This run uses the IHP SG13G2 PDK with a modified .lib file. The gates' delay, capacitance and power values were changed, so the results differ from those of the original IHP SG13G2. The other PDK files (.lef, .gds, wire RC) are unchanged.

===== src/rtl/instruction_fetch_unit_pkg.sv =====
// Shared types and constants for the instruction fetch stage.
package instruction_fetch_unit_pkg;

    localparam int unsigned XLEN       = 32;
    localparam int unsigned INSTR_STEP = 4;

    localparam logic [XLEN-1:0] NOP_INSTR = 32'h0000_0000;

    typedef enum logic [1:0] {
        IDLE  = 2'd0,
        FETCH = 2'd1,
        HOLD  = 2'd2,
        DRAIN = 2'd3
    } ifu_state_e;

    // Fetched word travelling with the PC it was read from.
    typedef struct packed {
        logic [XLEN-1:0] instr;
        logic [XLEN-1:0] pc;
    } fetch_word_t;

    function automatic logic [XLEN-1:0] word_align(input logic [XLEN-1:0] addr);
        return addr & ~XLEN'(3);
    endfunction

endpackage


===== src/rtl/instruction_fetch_unit_hold.sv =====
// fetch_hold_buffer: output register plus one-entry hold register that parks
// a word returned while the output is stalled; flush empties both.
module fetch_hold_buffer
    import instruction_fetch_unit_pkg::*;
#(
    parameter logic [XLEN-1:0] RESET_PC = 32'h0000_0000
) (
    input  logic            clk,
    input  logic            rst_n,
    input  logic            stall,
    input  logic            flush,
    input  logic            push,
    input  fetch_word_t     push_word,
    output logic [XLEN-1:0] instruction,
    output logic [XLEN-1:0] instr_pc,
    output logic [XLEN-1:0] pc_plus4,
    output logic            instr_valid
);

    fetch_word_t hold_word;
    logic        hold_valid;

    always_ff @(posedge clk or negedge rst_n) begin
        if (!rst_n) begin
            hold_word   <= '{instr: NOP_INSTR, pc: RESET_PC};
            hold_valid  <= 1'b0;
            instruction <= NOP_INSTR;
            instr_pc    <= RESET_PC;
            pc_plus4    <= RESET_PC + XLEN'(INSTR_STEP);
            instr_valid <= 1'b0;
        end else if (flush) begin
            hold_valid  <= 1'b0;
            instr_valid <= 1'b0;
            instruction <= NOP_INSTR;
        end else if (hold_valid) begin
            // Parked word replaces the current one once it is consumed.
            if (!stall) begin
                instruction <= hold_word.instr;
                instr_pc    <= hold_word.pc;
                pc_plus4    <= hold_word.pc + XLEN'(INSTR_STEP);
                instr_valid <= 1'b1;
                hold_valid  <= 1'b0;
            end
        end else if (push) begin
            if (!instr_valid || !stall) begin
                instruction <= push_word.instr;
                instr_pc    <= push_word.pc;
                pc_plus4    <= push_word.pc + XLEN'(INSTR_STEP);
                instr_valid <= 1'b1;
            end else begin
                hold_word  <= push_word;
                hold_valid <= 1'b1;
            end
        end else if (instr_valid && !stall) begin
            instr_valid <= 1'b0;
            instruction <= NOP_INSTR;
        end
    end

endmodule


===== src/rtl/instruction_fetch_unit.sv =====
// Fetch stage: PC, req/ack instruction-memory FSM, branch redirect/drain.
// Optional IFETCH_PERF_COUNT_EN adds FetchCount/StallCount outputs.
module instruction_fetch_unit
    import instruction_fetch_unit_pkg::*;
#(
    parameter logic [XLEN-1:0] RESET_PC = 32'h0000_0000
) (
    input  logic            Clk,
    input  logic            Rst,
    input  logic            Stall,
    input  logic            PCSrc,
    input  logic [XLEN-1:0] BranchTarget,
    output logic            IMemReq,
    output logic [XLEN-1:0] IMemAddr,
    input  logic            IMemAck,
    input  logic [XLEN-1:0] IMemData,
    output logic [XLEN-1:0] Instruction,
    output logic [XLEN-1:0] InstrPC,
    output logic [XLEN-1:0] PCPlus4,
`ifdef IFETCH_PERF_COUNT_EN
    output logic [XLEN-1:0] FetchCount,
    output logic [XLEN-1:0] StallCount,
`endif
    output logic            InstrValid
);

    ifu_state_e      state;
    logic [XLEN-1:0] pc;
    logic [XLEN-1:0] pc_inc_c;
    logic [XLEN-1:0] target_c;
    logic            ack_c;
    logic            slot_free_c;
    logic            push_c;
    fetch_word_t     push_word_c;

    assign pc_inc_c    = pc + XLEN'(INSTR_STEP);
    assign target_c    = word_align(BranchTarget);
    assign ack_c       = IMemReq & IMemAck;
    assign slot_free_c = !InstrValid || !Stall;
    assign push_c      = (state == FETCH) && ack_c && !PCSrc;
    assign push_word_c = '{instr: IMemData, pc: IMemAddr};

    // Request outputs are registered so IMemAck never reaches IMemReq combinationally.
    always_ff @(posedge Clk or negedge Rst) begin
        if (!Rst) begin
            state    <= IDLE;
            pc       <= RESET_PC;
            IMemReq  <= 1'b0;
            IMemAddr <= RESET_PC;
        end else if (PCSrc) begin
            pc <= target_c;
            if (IMemReq && !ack_c) begin
                state <= DRAIN;
            end else begin
                state    <= FETCH;
                IMemReq  <= 1'b1;
                IMemAddr <= target_c;
            end
        end else begin
            case (state)
                IDLE: begin
                    state    <= FETCH;
                    IMemReq  <= 1'b1;
                    IMemAddr <= pc;
                end
                FETCH: begin
                    if (ack_c) begin
                        pc <= pc_inc_c;
                        if (slot_free_c) begin
                            IMemAddr <= pc_inc_c;
                        end else begin
                            state   <= HOLD;
                            IMemReq <= 1'b0;
                        end
                    end
                end
                HOLD: begin
                    if (!Stall) begin
                        state    <= FETCH;
                        IMemReq  <= 1'b1;
                        IMemAddr <= pc;
                    end
                end
                DRAIN: begin
                    if (ack_c) begin
                        state    <= FETCH;
                        IMemAddr <= pc;
                    end
                end
            endcase
        end
    end

    fetch_hold_buffer #(
        .RESET_PC(RESET_PC)
    ) u_hold (
        .clk        (Clk),
        .rst_n      (Rst),
        .stall      (Stall),
        .flush      (PCSrc),
        .push       (push_c),
        .push_word  (push_word_c),
        .instruction(Instruction),
        .instr_pc   (InstrPC),
        .pc_plus4   (PCPlus4),
        .instr_valid(InstrValid)
    );

`ifdef IFETCH_PERF_COUNT_EN
    // Output loads come from a direct push into a free slot or a hold release.
    always_ff @(posedge Clk or negedge Rst) begin
        if (!Rst) begin
            FetchCount <= '0;
            StallCount <= '0;
        end else begin
            if ((push_c && slot_free_c) || (state == HOLD && !Stall && !PCSrc))
                FetchCount <= FetchCount + XLEN'(1);
            if (InstrValid && Stall)
                StallCount <= StallCount + XLEN'(1);
        end
    end
`endif

endmodule


===== config.mk =====
export PLATFORM = ihp-sg13g2
export DESIGN_NAME = instruction_fetch_unit
export DESIGN_NICKNAME = d
export VERILOG_FILES = /design/src/rtl/instruction_fetch_unit_pkg.sv /design/src/rtl/instruction_fetch_unit_hold.sv /design/src/rtl/instruction_fetch_unit.sv
export SDC_FILE = /design/constraint.sdc
export NUM_CORES = 1
export LEC_CHECK = 0
export BUFFER_PORTS_ARGS = -buffer_cell sg13g2_buf_2
export CORE_ASPECT_RATIO = 0.75
export CORE_MARGIN = 24
export CORE_UTILIZATION = 40
export DETAILED_ROUTE_END_ITERATION = 16
export HOLD_SLACK_MARGIN = 0.12
export LIB_FILES = /design/modified/sg13g2_stdcell_typ_1p20V_25C.lib
export PLACE_DENSITY = 0.72
export SYNTH_ARGS = -nofsm -noshare
export SYNTH_HDL_FRONTEND = slang
export SYNTH_SLANG_ARGS = --single-unit

===== constraint.sdc =====
create_clock -name Clk -period 2.53 [get_ports Clk]
set_input_delay 0.506 -clock Clk [delete_from_list [all_inputs] [get_ports Clk]]
set_output_delay 0.506 -clock Clk [all_outputs]
set_load 0.01 [all_outputs]

===== ihp-sg13g2_excerpts/config.mk =====
# Excerpt of ihp-sg13g2/config.mk
# The design's config.mk overrides what is set with ?=.
export DONT_USE_CELLS += \
sg13g2_lgcp_1 \
sg13g2_sighold \
sg13g2_slgcp_1 \
sg13g2_dfrbp_2
export IO_PLACER_V ?= Metal2
export IO_PLACER_H ?= Metal3
export MIN_ROUTING_LAYER    ?= Metal2
export MAX_ROUTING_LAYER    ?= Metal5

===== ihp-sg13g2_excerpts/tech.lef =====
# Excerpt of ihp-sg13g2/lef/sg13g2_tech.lef
LAYER Metal2
  TYPE ROUTING ;
  DIRECTION VERTICAL ;
  PITCH 0.48 ;
  WIDTH 0.20 ;
END Metal2
LAYER Metal3
  TYPE ROUTING ;
  DIRECTION HORIZONTAL ;
  PITCH 0.42 ;
  WIDTH 0.20 ;
END Metal3
LAYER Metal4
  TYPE ROUTING ;
  DIRECTION VERTICAL ;
  PITCH 0.48 ;
  WIDTH 0.20 ;
END Metal4
LAYER Metal5
  TYPE ROUTING ;
  DIRECTION HORIZONTAL ;
  PITCH 0.42 ;
  WIDTH 0.20 ;
END Metal5
# Excerpt of ihp-sg13g2/lef/sg13g2_stdcell.lef
SITE CoreSite
  CLASS CORE ;
  SIZE 0.48 BY 3.78 ;
END CoreSite

===== ihp-sg13g2_excerpts/setRC.tcl =====
# Excerpt of ihp-sg13g2/setRC.tcl
# Resistance in kohm and capacitance in pF, per um of wire. Final timing uses extracted values instead.
set_layer_rc -layer Metal2 -resistance 2.53519E-03 -capacitance 1.69121E-04
set_layer_rc -layer Metal3 -resistance 1.54329E-03 -capacitance 1.82832E-04
set_layer_rc -layer Metal4 -resistance 6.31424E-04 -capacitance 1.66454E-04
set_layer_rc -layer Metal5 -resistance 6.84051E-04 -capacitance 8.57431E-05
set_wire_rc -signal -resistance 2.07259E-03 -capacitance 1.73072E-04
set_wire_rc -clock -resistance 2.48603E-03 -capacitance 1.44812E-04

===== ihp-sg13g2_excerpts/modified/cells.lib =====
/* modified .lib: these are not the original PDK's values */
/* An excerpt, not the whole library; the values are the modified ones that the flow read. It holds,
   for a selection of cell families, the type with the most total area after synthesis. Some cells
   of the worst setup path after layout are included. Some of that path's arcs have their delay
   table, with only the index points near the path's slews and loads. Where several tables fit an
   arc's edges, the slowest sets its delay; tables that set no delay on this path are left out.
   Further tables are examples, with their first few index points only. Everything else is left out.
   */
/* /design/modified/sg13g2_stdcell_typ_1p20V_25C.lib (modified) */
library (sg13g2_stdcell_typ_1p20V_25C) {
  delay_model : table_lookup;
  capacitive_load_unit (1,pf);
  leakage_power_unit : "1pW";
  time_unit : "1ns";
  voltage_unit : "1V";
  nom_voltage : 1.2;
  power_lut_template (POWER_7x7ds1) {
    variable_1 : input_transition_time;
    variable_2 : total_output_net_capacitance;
  }
  lu_table_template (TIMING_DELAY_7x7ds1) {
    variable_1 : input_net_transition;
    variable_2 : total_output_net_capacitance;
  }
  power_lut_template (passive_POWER_7x1ds1) {
    variable_1 : input_transition_time;
  }
  cell (sg13g2_a221oi_1) {
    area : 14.5152;
    pin (Y) {
      direction : "output";
      function : "!((A1*A2)+(B1*B2)+C1)";
      timing () {
        related_pin : "B1";
        timing_sense : negative_unate;
        timing_type : combinational;
        when : "(A1 * !A2 * B2 * !C1)";
        cell_rise (TIMING_DELAY_7x7ds1) {
          index_1 ("0.0186, 0.0966, 0.174");
          index_2 ("0.001, 0.0234, 0.039");
          values ( \
            "0.107842, 0.334742, 0.490179", \
            "0.137979, 0.368323, 0.524435", \
            "0.159992, 0.397666, 0.55417" \
          );
        }
      }
    }
    pin (A1) {
      direction : "input";
      capacitance : 0.00299622;
    }
    pin (A2) {
      direction : "input";
      capacitance : 0.00303249;
    }
    pin (B1) {
      direction : "input";
      capacitance : 0.00295378;
    }
    pin (B2) {
      direction : "input";
      capacitance : 0.0030508;
    }
    pin (C1) {
      direction : "input";
      capacitance : 0.00288446;
    }
  }
  cell (sg13g2_a22oi_1) {
    area : 10.8486;
    cell_leakage_power : 101.371;
    pin (Y) {
      direction : "output";
      function : "!((A1*A2)+(B1*B2))";
    }
    pin (A1) {
      direction : "input";
      capacitance : 0.00313465;
    }
    pin (A2) {
      direction : "input";
      capacitance : 0.00312665;
    }
    pin (B1) {
      direction : "input";
      capacitance : 0.00306825;
    }
    pin (B2) {
      direction : "input";
      capacitance : 0.00304554;
    }
  }
  cell (sg13g2_and2_1) {
    area : 9.072;
    cell_leakage_power : 137.61;
    pin (X) {
      direction : "output";
      function : "(A*B)";
    }
    pin (A) {
      direction : "input";
      capacitance : 0.00193235;
    }
    pin (B) {
      direction : "input";
      capacitance : 0.00192745;
    }
  }
  cell (sg13g2_and2_2) {
    area : 10.8864;
    pin (X) {
      direction : "output";
      function : "(A*B)";
      timing () {
        related_pin : "A";
        timing_sense : positive_unate;
        timing_type : combinational;
        cell_rise (TIMING_DELAY_7x7ds1) {
          index_1 ("0.174, 0.3294, 0.6408");
          index_2 ("0.001, 0.0468");
          values ( \
            "0.260041, 0.40507", \
            "0.328408, 0.480348", \
            "0.423378, 0.591089" \
          );
        }
      }
    }
    pin (A) {
      direction : "input";
      capacitance : 0.00192937;
    }
    pin (B) {
      direction : "input";
      capacitance : 0.00194045;
    }
  }
  cell (sg13g2_buf_1) {
    area : 7.2576;
    cell_leakage_power : 93.7694;
    pin (X) {
      direction : "output";
      function : "A";
      timing () {
        related_pin : "A";
        timing_sense : positive_unate;
        timing_type : combinational;
        cell_rise (TIMING_DELAY_7x7ds1) {
          index_1 ("0.0966, 0.174");
          index_2 ("0.001, 0.0234");
          values ( \
            "0.134418, 0.241749", \
            "0.168137, 0.276662" \
          );
        }
      }
    }
    pin (A) {
      direction : "input";
      capacitance : 0.00199178;
    }
  }
  cell (sg13g2_dfrbpq_1) {
    area : 48.9888;
    cell_leakage_power : 342.046;
    pin (Q) {
      direction : "output";
      function : "IQ";
      timing () {
        related_pin : "CLK";
        timing_sense : non_unate;
        timing_type : rising_edge;
        cell_rise (TIMING_DELAY_7x7ds1) {
          index_1 ("0.0186, 0.0966, 0.174");
          index_2 ("0.001, 0.0234, 0.039");
          values ( \
            "0.209458, 0.296885, 0.354928", \
            "0.259803, 0.348001, 0.4062", \
            "0.2942, 0.382235, 0.440419" \
          );
        }
      }
    }
    pin (CLK) {
      direction : "input";
      capacitance : 0.00238192;
      internal_power () {
        rise_power (passive_POWER_7x1ds1) {
          index_1 ("0.0186, 0.0966, 0.174");
          values ( \
            "0.00662808, 0.0063963, 0.00641214" \
          );
        }
      }
    }
    pin (D) {
      direction : "input";
      capacitance : 0.00122087;
    }
    pin (RESET_B) {
      direction : "input";
      capacitance : 0.00437453;
    }
    ff (IQ,IQN) {
      clear : "RESET_B'";
      clocked_on : "CLK";
      next_state : "D";
    }
  }
  cell (sg13g2_inv_1) {
    area : 5.4432;
    cell_leakage_power : 50.4026;
    pin (Y) {
      direction : "output";
      function : "!(A)";
      timing () {
        related_pin : "A";
        timing_sense : negative_unate;
        timing_type : combinational;
        cell_rise (TIMING_DELAY_7x7ds1) {
          index_1 ("0.0186, 0.0966");
          index_2 ("0.001, 0.0234");
          values ( \
            "0.0201534, 0.083199", \
            "0.0390367, 0.124831" \
          );
        }
      }
    }
    pin (A) {
      direction : "input";
      capacitance : 0.00235131;
    }
  }
  cell (sg13g2_mux2_1) {
    area : 18.144;
    cell_leakage_power : 298.07;
    pin (X) {
      direction : "output";
      function : "(!S*A0)+(S*A1)";
      timing () {
        related_pin : "A0";
        timing_sense : positive_unate;
        timing_type : combinational;
        cell_rise (TIMING_DELAY_7x7ds1) {
          index_1 ("0.0186, 0.0966");
          index_2 ("0.001, 0.0234");
          values ( \
            "0.100314, 0.189982", \
            "0.145406, 0.235497" \
          );
        }
      }
      internal_power () {
        related_pin : "S";
        rise_power (POWER_7x7ds1) {
          index_1 ("0.0186, 0.0966");
          index_2 ("0.001, 0.0234, 0.039");
          values ( \
            "0.00599067, 0.00624186, 0.00626001", \
            "0.00593038, 0.00616884, 0.00620739" \
          );
        }
      }
    }
    pin (A0) {
      direction : "input";
      capacitance : 0.00269713;
    }
    pin (A1) {
      direction : "input";
      capacitance : 0.00279807;
    }
    pin (S) {
      direction : "input";
      capacitance : 0.0048988;
    }
  }
  cell (sg13g2_nand2_1) {
    area : 7.2576;
    cell_leakage_power : 57.6844;
    pin (Y) {
      direction : "output";
      function : "!(A*B)";
    }
    pin (A) {
      direction : "input";
      capacitance : 0.00242418;
    }
    pin (B) {
      direction : "input";
      capacitance : 0.00250162;
    }
  }
  cell (sg13g2_nand4_1) {
    area : 10.8864;
    pin (Y) {
      direction : "output";
      function : "!(A*B*C*D)";
      timing () {
        related_pin : "D";
        timing_sense : negative_unate;
        timing_type : combinational;
        cell_fall (TIMING_DELAY_7x7ds1) {
          index_1 ("0.0186, 0.0966");
          index_2 ("0.001, 0.0234");
          values ( \
            "0.142685, 0.448731", \
            "0.187126, 0.498774" \
          );
        }
      }
    }
    pin (A) {
      direction : "input";
      capacitance : 0.00241167;
    }
    pin (B) {
      direction : "input";
      capacitance : 0.00252869;
    }
    pin (C) {
      direction : "input";
      capacitance : 0.00254442;
    }
    pin (D) {
      direction : "input";
      capacitance : 0.00251945;
    }
  }
  cell (sg13g2_nor2_1) {
    area : 7.2576;
    cell_leakage_power : 63.0219;
    pin (Y) {
      direction : "output";
      function : "!(A+B)";
    }
    pin (A) {
      direction : "input";
      capacitance : 0.0022501;
    }
    pin (B) {
      direction : "input";
      capacitance : 0.0021601;
    }
  }
  cell (sg13g2_nor4_2) {
    area : 21.7728;
    pin (Y) {
      direction : "output";
      function : "!(A+B+C+D)";
      timing () {
        related_pin : "B";
        timing_sense : negative_unate;
        timing_type : combinational;
        cell_rise (TIMING_DELAY_7x7ds1) {
          index_1 ("0.174, 0.3294, 0.6408");
          index_2 ("0.001, 0.0468");
          values ( \
            "0.212046, 0.613673", \
            "0.24458, 0.671252", \
            "0.283835, 0.773697" \
          );
        }
      }
    }
    pin (A) {
      direction : "input";
      capacitance : 0.00426157;
    }
    pin (B) {
      direction : "input";
      capacitance : 0.0042307;
    }
    pin (C) {
      direction : "input";
      capacitance : 0.00419732;
    }
    pin (D) {
      direction : "input";
      capacitance : 0.00409514;
    }
  }
  cell (sg13g2_o21ai_1) {
    area : 9.072;
    cell_leakage_power : 111.443;
    pin (Y) {
      direction : "output";
      function : "!((A1+A2)*B1)";
      timing () {
        related_pin : "A1";
        timing_sense : negative_unate;
        timing_type : combinational;
        cell_rise (TIMING_DELAY_7x7ds1) {
          index_1 ("0.0186, 0.0966, 0.174");
          index_2 ("0.001, 0.0234, 0.039");
          values ( \
            "0.0922413, 0.308605, 0.456758", \
            "0.131581, 0.353324, 0.501867", \
            "0.15716, 0.391596, 0.540683" \
          );
        }
      }
      internal_power () {
        related_pin : "B1";
        rise_power (POWER_7x7ds1) {
          index_1 ("0.0186, 0.0966");
          index_2 ("0.001, 0.0234, 0.039");
          values ( \
            "0.00134639, 0.00175468, 0.00174862", \
            "0.00122446, 0.00156704, 0.00159802" \
          );
        }
      }
    }
    pin (A1) {
      direction : "input";
      capacitance : 0.00222522;
    }
    pin (A2) {
      direction : "input";
      capacitance : 0.0022048;
    }
    pin (B1) {
      direction : "input";
      capacitance : 0.00211836;
    }
  }
  cell (sg13g2_or2_1) {
    area : 9.072;
    cell_leakage_power : 68.937;
    pin (X) {
      direction : "output";
      function : "(A+B)";
      timing () {
        related_pin : "A";
        timing_sense : positive_unate;
        timing_type : combinational;
        cell_rise (TIMING_DELAY_7x7ds1) {
          index_1 ("0.0186, 0.0966, 0.174");
          index_2 ("0.001, 0.0234, 0.039");
          values ( \
            "0.057494, 0.124788, 0.169089", \
            "0.095401, 0.163229, 0.207584", \
            "0.119847, 0.188561, 0.232875" \
          );
        }
      }
    }
    pin (A) {
      direction : "input";
      capacitance : 0.00244406;
    }
    pin (B) {
      direction : "input";
      capacitance : 0.00227415;
    }
  }
  cell (sg13g2_xnor2_1) {
    area : 14.5152;
    cell_leakage_power : 218.139;
    pin (Y) {
      direction : "output";
      function : "!(A^B)";
    }
    pin (A) {
      direction : "input";
      capacitance : 0.0053407;
    }
    pin (B) {
      direction : "input";
      capacitance : 0.00483389;
    }
  }
  cell (sg13g2_xor2_1) {
    area : 14.5152;
    pin (X) {
      direction : "output";
      function : "(A^B)";
      timing () {
        related_pin : "B";
        timing_sense : positive_unate;
        timing_type : combinational;
        when : "!A";
        cell_fall (TIMING_DELAY_7x7ds1) {
          index_1 ("0.174, 0.3294");
          index_2 ("0.001, 0.0234, 0.039");
          values ( \
            "0.246851, 0.365112, 0.431559", \
            "0.302599, 0.426632, 0.493204" \
          );
        }
      }
    }
    pin (A) {
      direction : "input";
      capacitance : 0.00545801;
    }
    pin (B) {
      direction : "input";
      capacitance : 0.00487883;
    }
  }
}

Results with the modified .lib:
# --- The excerpt's cells in the synthesized netlist ---
synth_cell_usage:
  columns: ["cell_type", "n", "area_um2"]
  rows:
  - ["dfrbpq_1", 222, 10875.5]
  - ["mux2_1", 105, 1905.1]
  - ["o21ai_1", 113, 1025.1]
  - ["nand2_1", 123, 892.7]
  - ["xnor2_1", 36, 522.5]
  - ["xor2_1", 34, 493.5]
  - ["buf_1", 54, 391.9]
  - ["a22oi_1", 36, 390.5]
  - ["nor2_1", 47, 341.1]
  - ["nand4_1", 27, 293.9]
  - ["a221oi_1", 17, 246.8]
  - ["and2_1", 27, 244.9]
  - ["inv_1", 17, 92.5]
  - ["nor4_2", 3, 65.3]
  - ["or2_1", 5, 45.4]
  - ["and2_2", 1, 10.9]
  - ["other types (20)", 213, 2482.1]
  - ["total", 1080, 20319.9]

# --- Cell delays on the worst setup path of the routed design ---
# Loads are pin plus wire capacitance. Wire resistance can move a delay away from a plain table lookup.
layout_launch:
  kind: "register to register"
  launch_clock_arrival_ns: 0.5216
layout_arcs:
  columns: ["cell_type", "arc", "edge_in_out", "input_wire_delay_ns", "input_transition_ns", "output_load_pF", "cell_delay_ns"]
  rows:
  - ["dfrbpq_1", "CLK to Q", "rise to rise", 0.0000, 0.0477, 0.0100, 0.2634]
  - ["nand4_1", "D to Y", "rise to fall", 0.0000, 0.0671, 0.0135, 0.3428]
  - ["nor4_2", "B to Y", "fall to rise", 0.0002, 0.3077, 0.0140, 0.3599]
  - ["and2_2", "A to X", "rise to rise", 0.0001, 0.2746, 0.0210, 0.3692]
  - ["buf_1", "A to X", "rise to rise", 0.0006, 0.1184, 0.0086, 0.1805]
  - ["nand4_1", "D to Y", "rise to fall", 0.0001, 0.0752, 0.0069, 0.2565]
  - ["xor2_1", "B to X", "fall to fall", 0.0000, 0.2541, 0.0063, 0.3045]
  - ["a221oi_1", "B1 to Y", "fall to rise", 0.0001, 0.1730, 0.0062, 0.2146]
layout_capture:
  arrival_time_ns: 2.8141
  required_time_ns: 2.8400
  setup_slack_ns: 0.0259

Results with the modified .lib:
==> impl_metrics.json <==
{
  "p_per_area_nw_per_um2": 370.1,
  "cap_violations": 0,
  "drt_iter0_drc": 450,
  "critPathMaxFanout": 4,
  "cpMaxStageDelayCell": "and2_2",
  "grt_max_degree": 9,
  "hold_buffers": 0,
  "fp.dieW_um": 308.3,
  "relSlewSlack_pct": 75.14,
  "ys_seq_elements": 222,
  "clock-root-buffer": "buf_8",
  "outcome": "finished, final reports clean",
  "first_pass_iters": 4,
  "avgSynthCellArea_sq_um": 18.82,
  "std_cell_rows": 50,
  "finalClockSkew_ps": 18.91,
  "drtAntennaViolNets": 0,
  "post_synth_instance_area_sq_um": 20320,
  "fanout_violations": 0,
  "path_buf_inv": 1,
  "wl_per_cell_um": 32.59,
  "hold_viol": 0,
  "drt_wl_total_mm": 46.01,
  "synthFlopType": "dfrbpq_1",
  "synth-warning-count": 1,
  "synthCells": 1080,
  "cts_buffers": 33,
  "drc": 0,
  "tightestPinTransition_ps": 623.3,
  "grt.overflow.total": 0,
  "grt_pass1_vias": 9404,
  "cts_tree": "built",
  "path_cells": "nand4_1, nor4_2, and2_2, buf_1, nand4_1, xor2_1, a221oi_1",
  "startpoint_type": "register",
  "gp_congestion": 0.5122,
  "fp.dieArea_sq_um": 74970,
  "setup_ws_ps": 25.89,
  "synth_area_leaders": "dfrbpq_1 54%, mux2_1 9.4%, o21ai_1 5.0%, nand2_1 4.4%, xnor2_1 2.6%",
  "synth_most_common_cell": "dfrbpq_1",
  "hold_path.class": "primary input to register",
  "fmaxAchievable_mhz": 399.3,
  "cpMostUsedCell": "nand4_1",
  "power.total_mw": 8.950,
  "clockBufferDepth": 3,
  "die_h_um": 243.2,
  "fin_crit_sh_pct": 98.98,
  "htreeDepth": 2,
  "ys_top_cells_by_count": "222 x dfrbpq_1, 123 x nand2_1, 113 x o21ai_1",
  "synth_cell_types": 36,
  "top_level_ports": 199,
  "dpl.hpwl_mm": 37.60,
  "synth_area_leader_cell": "dfrbpq_1",
  "coreArea_sq_um": 49170,
  "cp-end-kind": "register",
  "drive_above_1_share_pct": 20.61,
  "required_ps": 2840,
  "syn_nets": 1149,
  "vias": 8815,
  "fillers": 2779,
  "path_class": "register to register",
  "area_growth_pct": 19.01,
  "dpl_worst_slack_ps": -208.0,
  "insertion_delay_ps": 520,
  "diodes": 0,
  "antenna_found_initial": 0,
  "drv_slew": 0,
  "post-route-min-period_ps": 2504,
  "cpLargestDelayFamily": "simple AND/OR/NAND/NOR gates",
  "start_util_pct": 41.33,
  "yosys.area.top_type_share_pct": 53.52,
  "grt_setup_unrepaired": "yes",
  "setup_violations": 0,
  "fin_setup_tns_ps": 0,
  "cts_sinks": 222,
  "grt.total_usage_pct": 7.846,
  "ys_seq_area_share_pct": 53.52,
  "grt_pass1_wl_mm": 67.68,
  "nNetsFinal": 1482,
  "n_tap_cell": 0,
  "post-route-util_pct": 49.18,
  "cp.arrival_ps": 2810,
  "viasPerCell": 6.243,
  "clk_pin_slew_ps": 50,
  "vdd_drop_max_mv": 9.798,
  "numPortBuffers": 196,
  "p_leak_nw": 1149,
  "cpPeakStageDelay_ps": 370
}
[worst register-to-register path: cells and delay by family (launching register included)]
kind	cells	stage delay [ps]
AO/OA/AOI/OAI	1	210
XOR/XNOR	1	300
buffers and inverters	1	180
flip-flops	1	260
AND/OR/NAND/NOR	4	1330
[layout make-up]
type / count / area, sq um / share of cell area, %
repair buffers: 404 / 3692 / 15.27
flip-flops and latches: 222 / 10880 / 44.98
multi-input cells: 735 / 8127 / 33.60
clock inverters: 1 / 7.258 / 0.03001
clock buffers: 33 / 1388 / 5.739
inverters: 17 / 92.53 / 0.3826
[registers in the layout (all words and copies together), names as in the netlist]
register / flops
u_hold.instr_pc: 30
state: 2
IMemAddr: 31
u_hold.pc_plus4: 31
u_hold.instr_valid: 1
u_hold.instruction: 32
pc: 30
u_hold.hold_word: 63
IMemReq: 1
u_hold.hold_valid: 1
[logic make-up (layout without fill, tap and decap cells)]
| group | count (synthesis) | count (layout) | share of synthesized area [%] |
|---|---|---|---|
| compound gates | 222 | 222 | 11.00 |
| buf+inv | 123 | 455 | 6.527 |
| simple gates | 337 | 337 | 14.47 |
| xor+xnor | 70 | 70 | 5.000 |
| flops | 222 | 222 | 53.52 |
| mux | 106 | 106 | 9.474 |
[cells in the final DEF, fill, tap and decap left out, drive strengths merged]
master	instances
nor2b	13
and2	28
or2	5
buf	437
dfrbpq	222
xor2	34
a221oi	17
a21o	18
o21ai	113
nand2	123
nor3	14
a21oi	38
nor2	49
and3	6
mux2	106
nand3	41
nand3b	2
inv	18
xnor2	36
or3	3
nand4	27
or4	1
nor4	5
nand2b	15
a22oi	36
and4	5
[per-stage QoR]
stage	std cells	hold slack (ps)	area, sq um
floorplan	1080	364.9	20320
global placement	1367	356.4	22630
detailed placement	1368	366.4	22640
CTS	1402	218.0	24030
global route	1412	217.9	24180
finish	1412	257.9	24180
[path summary, 6_finish.rpt]
kind,startpoint,end,slack (ps),depth (start not counted)
setup / recovery,pc[9]$_DFFE_PN0P_,IMemAddr[23]$_DFFE_PN0P_,30,7
hold / removal,BranchTarget[22],pc[22]$_DFFE_PN0P_,260,3
setup reg to reg,pc[9]$_DFFE_PN0P_,IMemAddr[23]$_DFFE_PN0P_,30,7
hold reg to reg,u_hold.instr_pc[2]$_DFFE_PN0P_,u_hold.instr_pc[2]$_DFFE_PN0P_,380,2
max in group asynchronous,Rst,u_hold.instruction[21]$_DFFE_PN0P_,1210,4
min in group asynchronous,Rst,u_hold.hold_word[16]$_DFFE_PN0P_,490,2
[report_power, final]
part           internal [mW]  switching (mW)
Sequential              3.85           0.522
Clock                   1.12           0.897
Combinational          0.998            1.57
[per-layer routing]
metal	global-route usage (%)	up-vias	part of all wire (%)	wire length (um)
Metal5	0	-	0	0
Metal4	0	0	1.1	509
Metal3	13.94	92	49	22480
Metal2	17.78	4134	50	23020
Metal1	-	4589	-	-
[timing repair]
action / in CTS / in global routing
setup endpoints to repair: 6 / 41
setup buffers: 0 / 10
pin swaps: 0 / 11
gates resized for setup: 1 / 16
No activity file was read; power rests on OpenSTA's default activity.
